`src/rtl/execute_alu_pkg.sv`:
```
// execute_alu_pkg: shared types and constants for the execute-stage ALU.
//   alu_ctrl_t    : 2-bit operation code from decode (ADD, SUB, MUL, PASSA)
//   state_t       : top-level FSM encoding (IDLE, MUL_BUSY)
//   DEFAULT_WIDTH : default datapath width
//   MUL_CNT_W     : width of the multiplier latency counter (covers 0..15)
package execute_alu_pkg;

   localparam int DEFAULT_WIDTH = 32;
   localparam int MUL_CNT_W     = 4;

   typedef enum logic [1:0] {
      ALU_ADD   = 2'b00,
      ALU_SUB   = 2'b01,
      ALU_MUL   = 2'b10,
      ALU_PASSA = 2'b11
   } alu_ctrl_t;

   typedef enum logic {
      ST_IDLE     = 1'b0,
      ST_MUL_BUSY = 1'b1
   } state_t;

endpackage

```
`src/rtl/execute_alu_if.sv`:
```
// execute_alu_if: handshake bundle between decode, the ALU and the memory stage.
//   master modport : decode/downstream side (drives operations and out_ready)
//   slave modport  : ALU side (drives in_ready, result, tag, busy, dbg_state)
//
// Handshake: a transfer happens on a rising edge where valid and ready are both
// high. A producer holds valid and its payload stable until the transfer; ready
// never depends on valid in the same cycle.
interface execute_alu_if
   import execute_alu_pkg::*;
#(
   parameter int WIDTH = DEFAULT_WIDTH
);
   logic             in_valid;
   logic             in_ready;
   logic [1:0]       alu_ctrl;
   logic [WIDTH-1:0] op_a;
   logic [WIDTH-1:0] op_b;
   logic [4:0]       dst_reg;
   logic             out_valid;
   logic             out_ready;
   logic [WIDTH-1:0] result;
   logic [4:0]       out_dst_reg;
   logic             busy;
   state_t           dbg_state;

   modport master (
      output in_valid, alu_ctrl, op_a, op_b, dst_reg, out_ready,
      input  in_ready, out_valid, result, out_dst_reg, busy, dbg_state
   );

   modport slave (
      input  in_valid, alu_ctrl, op_a, op_b, dst_reg, out_ready,
      output in_ready, out_valid, result, out_dst_reg, busy, dbg_state
   );
endinterface

```
`src/rtl/alu_mul_unit.sv`:
```
// alu_mul_unit: multi-cycle multiplier slice of the execute ALU.
//   start       : operation accepted this edge; capture operands, tag, load counter
//   active      : top FSM is in MUL_BUSY; counter decrements while nonzero
//   a, b, dst   : operands and destination tag
//   done        : counter reached zero while active; product is ready to load
//   product     : low WIDTH bits of the unsigned product
//   product_dst : tag captured with the operands
module alu_mul_unit
   import execute_alu_pkg::*;
#(
   parameter int WIDTH       = DEFAULT_WIDTH,
   parameter int MUL_LATENCY = 5
) (
   input  logic             clk,
   input  logic             reset,
   input  logic             start,
   input  logic             active,
   input  logic [WIDTH-1:0] a,
   input  logic [WIDTH-1:0] b,
   input  logic [4:0]       dst,
   output logic             done,
   output logic [WIDTH-1:0] product,
   output logic [4:0]       product_dst
);
   localparam logic [MUL_CNT_W-1:0] CNT_LOAD = MUL_CNT_W'(MUL_LATENCY - 1);

   logic [WIDTH-1:0]     a_q, a_d, b_q, b_d, prod_q, prod_d;
   logic [4:0]           dst_q, dst_d;
   logic [MUL_CNT_W-1:0] cnt_q, cnt_d;

   always_comb begin
      a_d    = a_q;
      b_d    = b_q;
      dst_d  = dst_q;
      cnt_d  = cnt_q;
      // Product register trails the operand registers by one edge; with a
      // minimum latency of 2 it is settled before the counter expires.
      prod_d = a_q * b_q;
      if (start) begin
         a_d   = a;
         b_d   = b;
         dst_d = dst;
         cnt_d = CNT_LOAD;
      end else if (active && (cnt_q != '0)) begin
         cnt_d = cnt_q - 1'b1;
      end
   end

   always_ff @(posedge clk) begin
      if (reset) begin
         a_q    <= '0;
         b_q    <= '0;
         dst_q  <= '0;
         cnt_q  <= '0;
         prod_q <= '0;
      end else begin
         a_q    <= a_d;
         b_q    <= b_d;
         dst_q  <= dst_d;
         cnt_q  <= cnt_d;
         prod_q <= prod_d;
      end
   end

   assign done        = active && (cnt_q == '0);
   assign product     = prod_q;
   assign product_dst = dst_q;
endmodule

```
`src/rtl/execute_alu.sv`:
```
// execute_alu: execute-stage ALU with a one-entry registered output.
//   clk, reset : rising-edge clock, synchronous active-high reset
//   bus        : execute_alu_if slave modport (operation in, result out, busy)
// ADD/SUB/PASSA complete in one cycle at full throughput; MUL occupies the
// block for MUL_LATENCY cycles in MUL_BUSY, during which nothing is accepted.
module execute_alu
   import execute_alu_pkg::*;
#(
   parameter int WIDTH       = DEFAULT_WIDTH,
   parameter int MUL_LATENCY = 5
) (
   input  logic         clk,
   input  logic         reset,
   execute_alu_if.slave bus
);
   state_t           state_q, state_d;
   logic             out_valid_q, out_valid_d;
   logic [WIDTH-1:0] result_q, result_d;
   logic [4:0]       out_dst_q, out_dst_d;

   logic             in_ready;
   logic             accept;
   logic             mul_start;
   logic             mul_done;
   logic [WIDTH-1:0] mul_product;
   logic [4:0]       mul_dst;
   logic [WIDTH-1:0] alu_res;
   alu_ctrl_t        op;

   // Output slot is free when empty or draining this edge, so a held result
   // blocks input and a MUL can never complete into an occupied slot.
   assign in_ready  = (state_q == ST_IDLE) && (!out_valid_q || bus.out_ready) && !reset;
   assign accept    = bus.in_valid && in_ready;
   assign op        = alu_ctrl_t'(bus.alu_ctrl);
   assign mul_start = accept && (op == ALU_MUL);

   always_comb begin
      case (op)
         ALU_ADD: alu_res = bus.op_a + bus.op_b;
         ALU_SUB: alu_res = bus.op_a - bus.op_b;
         default: alu_res = bus.op_a;
      endcase
   end

   always_comb begin
      state_d     = state_q;
      out_valid_d = out_valid_q;
      result_d    = result_q;
      out_dst_d   = out_dst_q;
      if (out_valid_q && bus.out_ready) begin
         out_valid_d = 1'b0;
      end
      case (state_q)
         ST_IDLE: begin
            if (mul_start) begin
               state_d = ST_MUL_BUSY;
            end else if (accept) begin
               out_valid_d = 1'b1;
               result_d    = alu_res;
               out_dst_d   = bus.dst_reg;
            end
         end
         ST_MUL_BUSY: begin
            if (mul_done) begin
               state_d     = ST_IDLE;
               out_valid_d = 1'b1;
               result_d    = mul_product;
               out_dst_d   = mul_dst;
            end
         end
         default: state_d = ST_IDLE;
      endcase
   end

   always_ff @(posedge clk) begin
      if (reset) begin
         state_q     <= ST_IDLE;
         out_valid_q <= 1'b0;
         result_q    <= '0;
         out_dst_q   <= '0;
      end else begin
         state_q     <= state_d;
         out_valid_q <= out_valid_d;
         result_q    <= result_d;
         out_dst_q   <= out_dst_d;
      end
   end

   alu_mul_unit #(
      .WIDTH       (WIDTH),
      .MUL_LATENCY (MUL_LATENCY)
   ) u_mul (
      .clk         (clk),
      .reset       (reset),
      .start       (mul_start),
      .active      (state_q == ST_MUL_BUSY),
      .a           (bus.op_a),
      .b           (bus.op_b),
      .dst         (bus.dst_reg),
      .done        (mul_done),
      .product     (mul_product),
      .product_dst (mul_dst)
   );

   assign bus.in_ready    = in_ready;
   assign bus.out_valid   = out_valid_q;
   assign bus.result      = result_q;
   assign bus.out_dst_reg = out_dst_q;
   assign bus.busy        = (state_q == ST_MUL_BUSY);
   assign bus.dbg_state   = state_q;
endmodule

```
`src/flat_wrapper.sv`:
```
// flat-port wrapper written by rule: the top's interface ports become plain ports
module execute_alu_flat import execute_alu_pkg::*;
#(
   parameter int WIDTH       = DEFAULT_WIDTH,
   parameter int MUL_LATENCY = 5
)
  (clk, reset, bus_in_valid, bus_alu_ctrl, bus_op_a, bus_op_b, bus_dst_reg, bus_out_ready, bus_in_ready, bus_out_valid, bus_result, bus_out_dst_reg, bus_busy, bus_dbg_state);
  execute_alu_if #(.WIDTH(WIDTH)) bus_i ();
  input  logic clk;
  input  logic reset;
  input wire logic [$bits(bus_i.in_valid)-1:0] bus_in_valid;
  input wire logic [$bits(bus_i.alu_ctrl)-1:0] bus_alu_ctrl;
  input wire logic [$bits(bus_i.op_a)-1:0] bus_op_a;
  input wire logic [$bits(bus_i.op_b)-1:0] bus_op_b;
  input wire logic [$bits(bus_i.dst_reg)-1:0] bus_dst_reg;
  input wire logic [$bits(bus_i.out_ready)-1:0] bus_out_ready;
  output wire logic [$bits(bus_i.in_ready)-1:0] bus_in_ready;
  output wire logic [$bits(bus_i.out_valid)-1:0] bus_out_valid;
  output wire logic [$bits(bus_i.result)-1:0] bus_result;
  output wire logic [$bits(bus_i.out_dst_reg)-1:0] bus_out_dst_reg;
  output wire logic [$bits(bus_i.busy)-1:0] bus_busy;
  output wire logic [$bits(bus_i.dbg_state)-1:0] bus_dbg_state;
  assign bus_i.in_valid = bus_in_valid;
  assign bus_i.alu_ctrl = bus_alu_ctrl;
  assign bus_i.op_a = bus_op_a;
  assign bus_i.op_b = bus_op_b;
  assign bus_i.dst_reg = bus_dst_reg;
  assign bus_i.out_ready = bus_out_ready;
  assign bus_in_ready = bus_i.in_ready;
  assign bus_out_valid = bus_i.out_valid;
  assign bus_result = bus_i.result;
  assign bus_out_dst_reg = bus_i.out_dst_reg;
  assign bus_busy = bus_i.busy;
  assign bus_dbg_state = bus_i.dbg_state;
  execute_alu #(.WIDTH(WIDTH), .MUL_LATENCY(MUL_LATENCY)) u_core (.clk(clk), .reset(reset), .bus(bus_i));
endmodule
```
`config.mk`:
```
export PLATFORM = ihp-sg13g2
export DESIGN_NAME = execute_alu_flat
export DESIGN_NICKNAME = d
export VERILOG_FILES = /design/src/rtl/execute_alu_pkg.sv /design/src/rtl/execute_alu_if.sv /design/src/rtl/alu_mul_unit.sv /design/src/rtl/execute_alu.sv /design/src/flat_wrapper.sv
export SDC_FILE = /design/constraint.sdc
export NUM_CORES = 2
export LEC_CHECK = 0
export BUFFER_PORTS_ARGS = -buffer_cell sg13g2_buf_1
export CAP_MARGIN = 20
export CORE_MARGIN = 30
export CORE_UTILIZATION = 25
export DETAILED_ROUTE_END_ITERATION = 8
export PLACE_DENSITY = 0.49
export SETUP_SLACK_MARGIN = 0.02
export SYNTH_ARGS = -nofsm -noshare
export SYNTH_HDL_FRONTEND = slang
export SYNTH_SLANG_ARGS = --single-unit
```
`constraint.sdc`:
```
create_clock -name clk -period 4.7 [get_ports clk]
set_clock_uncertainty 0.2 [all_clocks]
set_input_delay 0.47 -clock clk [delete_from_list [all_inputs] [get_ports clk]]
set_output_delay 0.47 -clock clk [all_outputs]
set_load 0.02 [all_outputs]
```
==> summary.txt <==
TIMING
----------------------------------------------------------------------------------------------------
Measured slew at the worst slew-check pin                                                   0.541 ns
Pins over their fanout limit                                                                       1
Setup repair after global routing missed its margin                                              yes
Final Hold Violating Endpoints                                                                     0
Final Critical Period                                                                        4.62 ns
Final-report setup violation count                                                                 0
Worst rel slew slack                                                                           78.4%
Share of the clock period used by the worst path                                               98.3%
Highest achievable clock rate                                                                217 MHz
Count of final max-slew check failures                                                             0

POWER AND IR DROP
----------------------------------------------------------------------------------------------------
Switching power                                                                           0.000944 W
Sequential share of power                                                                      39.5%
Part of the power in the clock network                                                         47.6%
Combinational cell fraction of total power                                                     12.8%
Ratio of total power to cell area                                                       68.0 nW/um^2
LEAKAGE                                                                                     10600 nW
Switching share of power                                                                       21.5%
Internal                                                                                   0.00344 W
Largest voltage drop on the vdd net                                                        0.00676 V

FINAL LAYOUT
----------------------------------------------------------------------------------------------------
Fin area                                                                                 64700 sq um
Area of all sequential standard cells                                                     7080 sq um
Layout cell share with drive strength beyond 1                                                 5.73%
Final core utilization                                                                         28.0%
Multi-input combinational cell area                                                      44600 sq um
Net count, final                                                                                5946
Count of antenna diodes in the layout                                                              0
Area Growth Syn to Fin                                                                         11.2%
Layout filler cell count                                                                       16.4k

CRITICAL PATH
----------------------------------------------------------------------------------------------------
Cell repeated most along the worst path                                                        buf_1
Capture point of the worst reg-to-reg path                                              u_core.u_mul.product[7]
Cells on worst reg2reg path                                                                       47
Worst Path Arrival                                                                           4.59 ns
Delay of the slowest cell on the worst path                                                  0.23 ns
Critical path's slowest cell                                                                a221oi_1
Data required time at the worst endpoint                                                     4.67 ns
Kind of start point of the critical path                                                   flip-flop
Crit path kind                                                                          flip-flop to flip-flop
Launching point of the worst reg2reg path                                               u_core.u_mul.a_q[2]
Maximum net fanout on the critical path                                                            8
Flop-to-flop setup slack                                                                     0.08 ns
Endpoint class of the critical path                                                        flip-flop

GLOBAL ROUTING
----------------------------------------------------------------------------------------------------
Number of antenna violations at the first check in global routing                                  4
Global-route wire length before repair                                                        225 mm
Via count of the first global-routing pass                                                     32.8k
Largest net degree at the start of global routing                                                 17
Grt ovf                                                                                            0
Metal4 usage in global routing                                                               0.0684%
Fraction of Metal2 tracks used by global routing                                               14.3%
Global-route usage over all layers                                                             6.40%
Global Route Metal3 Usage                                                                      11.4%
Layer with the highest usage after global routing                                             Metal2

CLOCKING
----------------------------------------------------------------------------------------------------
Clock-pin slew reported for the worst setup and hold paths after clock tree synthesis        0.02 ns
CTS Buf Count                                                                                     49
Number of buffers on the longest clock path                                                        3
CTS H-tree depth                                                                                   5
Skew-Pair Late Insertion Delay                                                               0.30 ns
Clock tree from TritonCTS                                                                      built
Clock tree root buffer cell                                                                   buf_16
Clock Sink Count                                                                                 144

SYNTH
----------------------------------------------------------------------------------------------------
Synthesized area per cell                                                                 11.4 sq um
Dominant cells by area after synthesis                                                  xnor2_1, nand2_1, dfrbpq_1, o21ai_1, xor2_1
Number of warning messages in the yosys log                                                        1
Syn Inst Count                                                                                  5098
Post-synthesis cell area                                                                 58200 sq um
Sequential-to-total area share from yosys stat                                                 12.1%
Netlist cell types                                                                                37
Area fraction of the dominant cell type after synthesis                                        19.5%
Cell type contributing the most total cell area after synthesis                              xnor2_1
Seq cells post-synth                                                                             144

DRT
----------------------------------------------------------------------------------------------------
Number of DRC violations after detailed-routing iteration 0                                     1518
Total Routed Length                                                                           153 mm
Number of design rule violations left after detail routing                                         0
Vias per std cell                                                                               5.81
Detail-routed net length per standard cell                                                   26.0 um
First-pass iteration count of the detailed router                                                  5
Antenna violation net count after detailed routing                                                 0
Via total after detailed routing                                                               34.2k

STATUS
----------------------------------------------------------------------------------------------------
Run status                                                                              finished with violations
Violations in the final reports                                                         fanout limit

FLOORPLANNING
----------------------------------------------------------------------------------------------------
Die boundary width                                                                            542 um
Effective utilization at floorplan                                                             25.1%
Site Rows                                                                                        127
Count of boundary I/O pins                                                                       116
Core outline area                                                                       231000 sq um
Total Die Area                                                                          294000 sq um
Tap cells                                                                                          0
Die boundary height                                                                           542 um

PLACE
----------------------------------------------------------------------------------------------------
Gp weighted congestion                                                                         0.499
Estimated wirelength of the detail-placed design                                              130 mm
Port Buffers                                                                                     115
Placed inst area                                                                         60300 sq um

WORST HOLD PATH
----------------------------------------------------------------------------------------------------
Hold depth                                                                                         2
Launch instance of the worst min-delay path                                             u_core.bus.result[1]
Hold Crit Class                                                                         flip-flop to flip-flop
Hold Path Sink                                                                          u_core.bus.result[1]

JOB
----------------------------------------------------------------------------------------------------
Number of max-capacitance violations reported                                                      0

[cell usage after synthesis, drive strengths merged]
master,count
or4,20
a22oi,102
dfrbpq,144
or3,34
nor2b,59
nand2,1006
nand3,96
buf,540
nand3b,23
nor2,340
nor3,96
a221oi,52
and2,169
and3,29
and4,26
a21o,106
nand2b,87
xnor2,781
xor2,237
o21ai,398
or2,124
tiehi,1
nand4,100
mux2,37
nor4,35
a21oi,353
inv,103
[per-stage QoR]
| step | setup slack [ns] | power (W) | TNS [ns] | hold WS [ns] | instances |
|---|---|---|---|---|---|
| 4_1_cts | 0.0263 | 0.00440 | 0 | 0.0968 | 5679 |
| 6_report | 0.0815 | 0.00440 | 0 | 0.0941 | 5885 |
| 3_5_place_dp | -0.115 | 0.00230 | -0.315 | 0.0899 | 5611 |
| 2_1_floorplan | 0.717 | 0.00216 | 0 | 0.0697 | 5241 |
| 5_1_grt | -0.318 | 0.00454 | -0.471 | 0.103 | 5885 |
| 3_3_place_gp | -0.0162 | 0.00230 | -0.0162 | 0.0851 | 5610 |
[cells in the final DEF, fill, tap and decap left out, types with 57 or more instances in the layout]
cell | synthesis | layout
nor2_1 | 337 | 335
or2_1 | 124 | 123
dfrbpq_1 | 144 | 131
and2_1 | 169 | 167
a22oi_1 | 102 | 102
o21ai_1 | 398 | 398
nand2_1 | 1001 | 999
nand3_1 | 96 | 96
xnor2_1 | 781 | 781
a21o_1 | 106 | 105
buf_1 | 324 | 909
inv_1 | 103 | 119
nor3_1 | 89 | 81
xor2_1 | 237 | 237
buf_2 | 80 | 156
nand4_1 | 100 | 100
nand2b_1 | 87 | 87
nor2b_1 | 59 | 57
a21oi_1 | 345 | 337
tiehi | 1 | 144
[how the worst max path moves through the flow]
stage	start	end	slack (ns)	cells after the start
2_1_floorplan	u_core.u_mul.a_q[5]	u_core.u_mul.product[31]	0.72	28
3_3_place_gp	u_core.u_mul.a_q[0]	u_core.u_mul.product[30]	-0.02	29
3_5_place_dp	u_core.u_mul.a_q[2]	u_core.u_mul.product[30]	-0.12	31
4_1_cts	u_core.u_mul.b_q[4]	u_core.u_mul.product[30]	0.03	31
5_1_grt	u_core.u_mul.a_q[2]	u_core.u_mul.product[7]	-0.32	48
6_report	u_core.u_mul.a_q[2]	u_core.u_mul.product[7]	0.08	47
[timing repair]
action / in CTS / in global routing
setup endpoints to repair: 6 / 11
resized for setup: 2 / 123
pin swaps: 3 / 163
setup buffers: 3 / 207
hold buffers: 0 / 0
[logic make-up after synthesis]
group,synth area share (%)
buffers and inverters,11.5
other,0.0125
AOI/OAI and AO/OA,17.3
DFF,12.1
and+or+nand+nor,32.5
muxes,1.15
xor gates and xnor gates,25.4
[layer usage]
metal | part of all wire (%) | wire length, um | vias up
Metal5 | 0.033 | 50 | -
Metal4 | 2.8 | 4330 | 8
Metal3 | 48 | 73700 | 634
Metal2 | 49 | 74800 | 15300
Metal1 | - | - | 18200
[final cells by class]
| type | count | area share [%] |
|---|---|---|
| Clock buffer | 49 | 3.44 |
| Clock inverter | 16 | 0.135 |
| Inverter | 103 | 0.867 |
| Multi-Input combinational cell | 4310 | 69.0 |
| Sequential cell | 144 | 10.9 |
| Tie cell | 144 | 1.62 |
| Timing Repair Buffer | 1119 | 14.0 |
[worst max-delay path: cells and delay by family, from the launching register on]
kind | cells | cell delay, ns
and+or+nand+nor | 4 | 0.40
xor gates and xnor gates | 3 | 0.47
buffers and inverters | 37 | 2.78
DFF | 1 | 0.19
AOI/OAI and AO/OA | 3 | 0.45
[power groups by stage]
stage,Clock (W),Sequential (W),Combinational (W)
finish,0.00209,0.00174,0.000564
global route,0.00217,0.00174,0.000628
CTS,0.00210,0.00174,0.000559
detailed placement,0,0.00175,0.000555
global placement,0,0.00175,0.000555
floorplan,0,0.00175,0.000412
No activity file was read; power rests on OpenSTA's default activity.
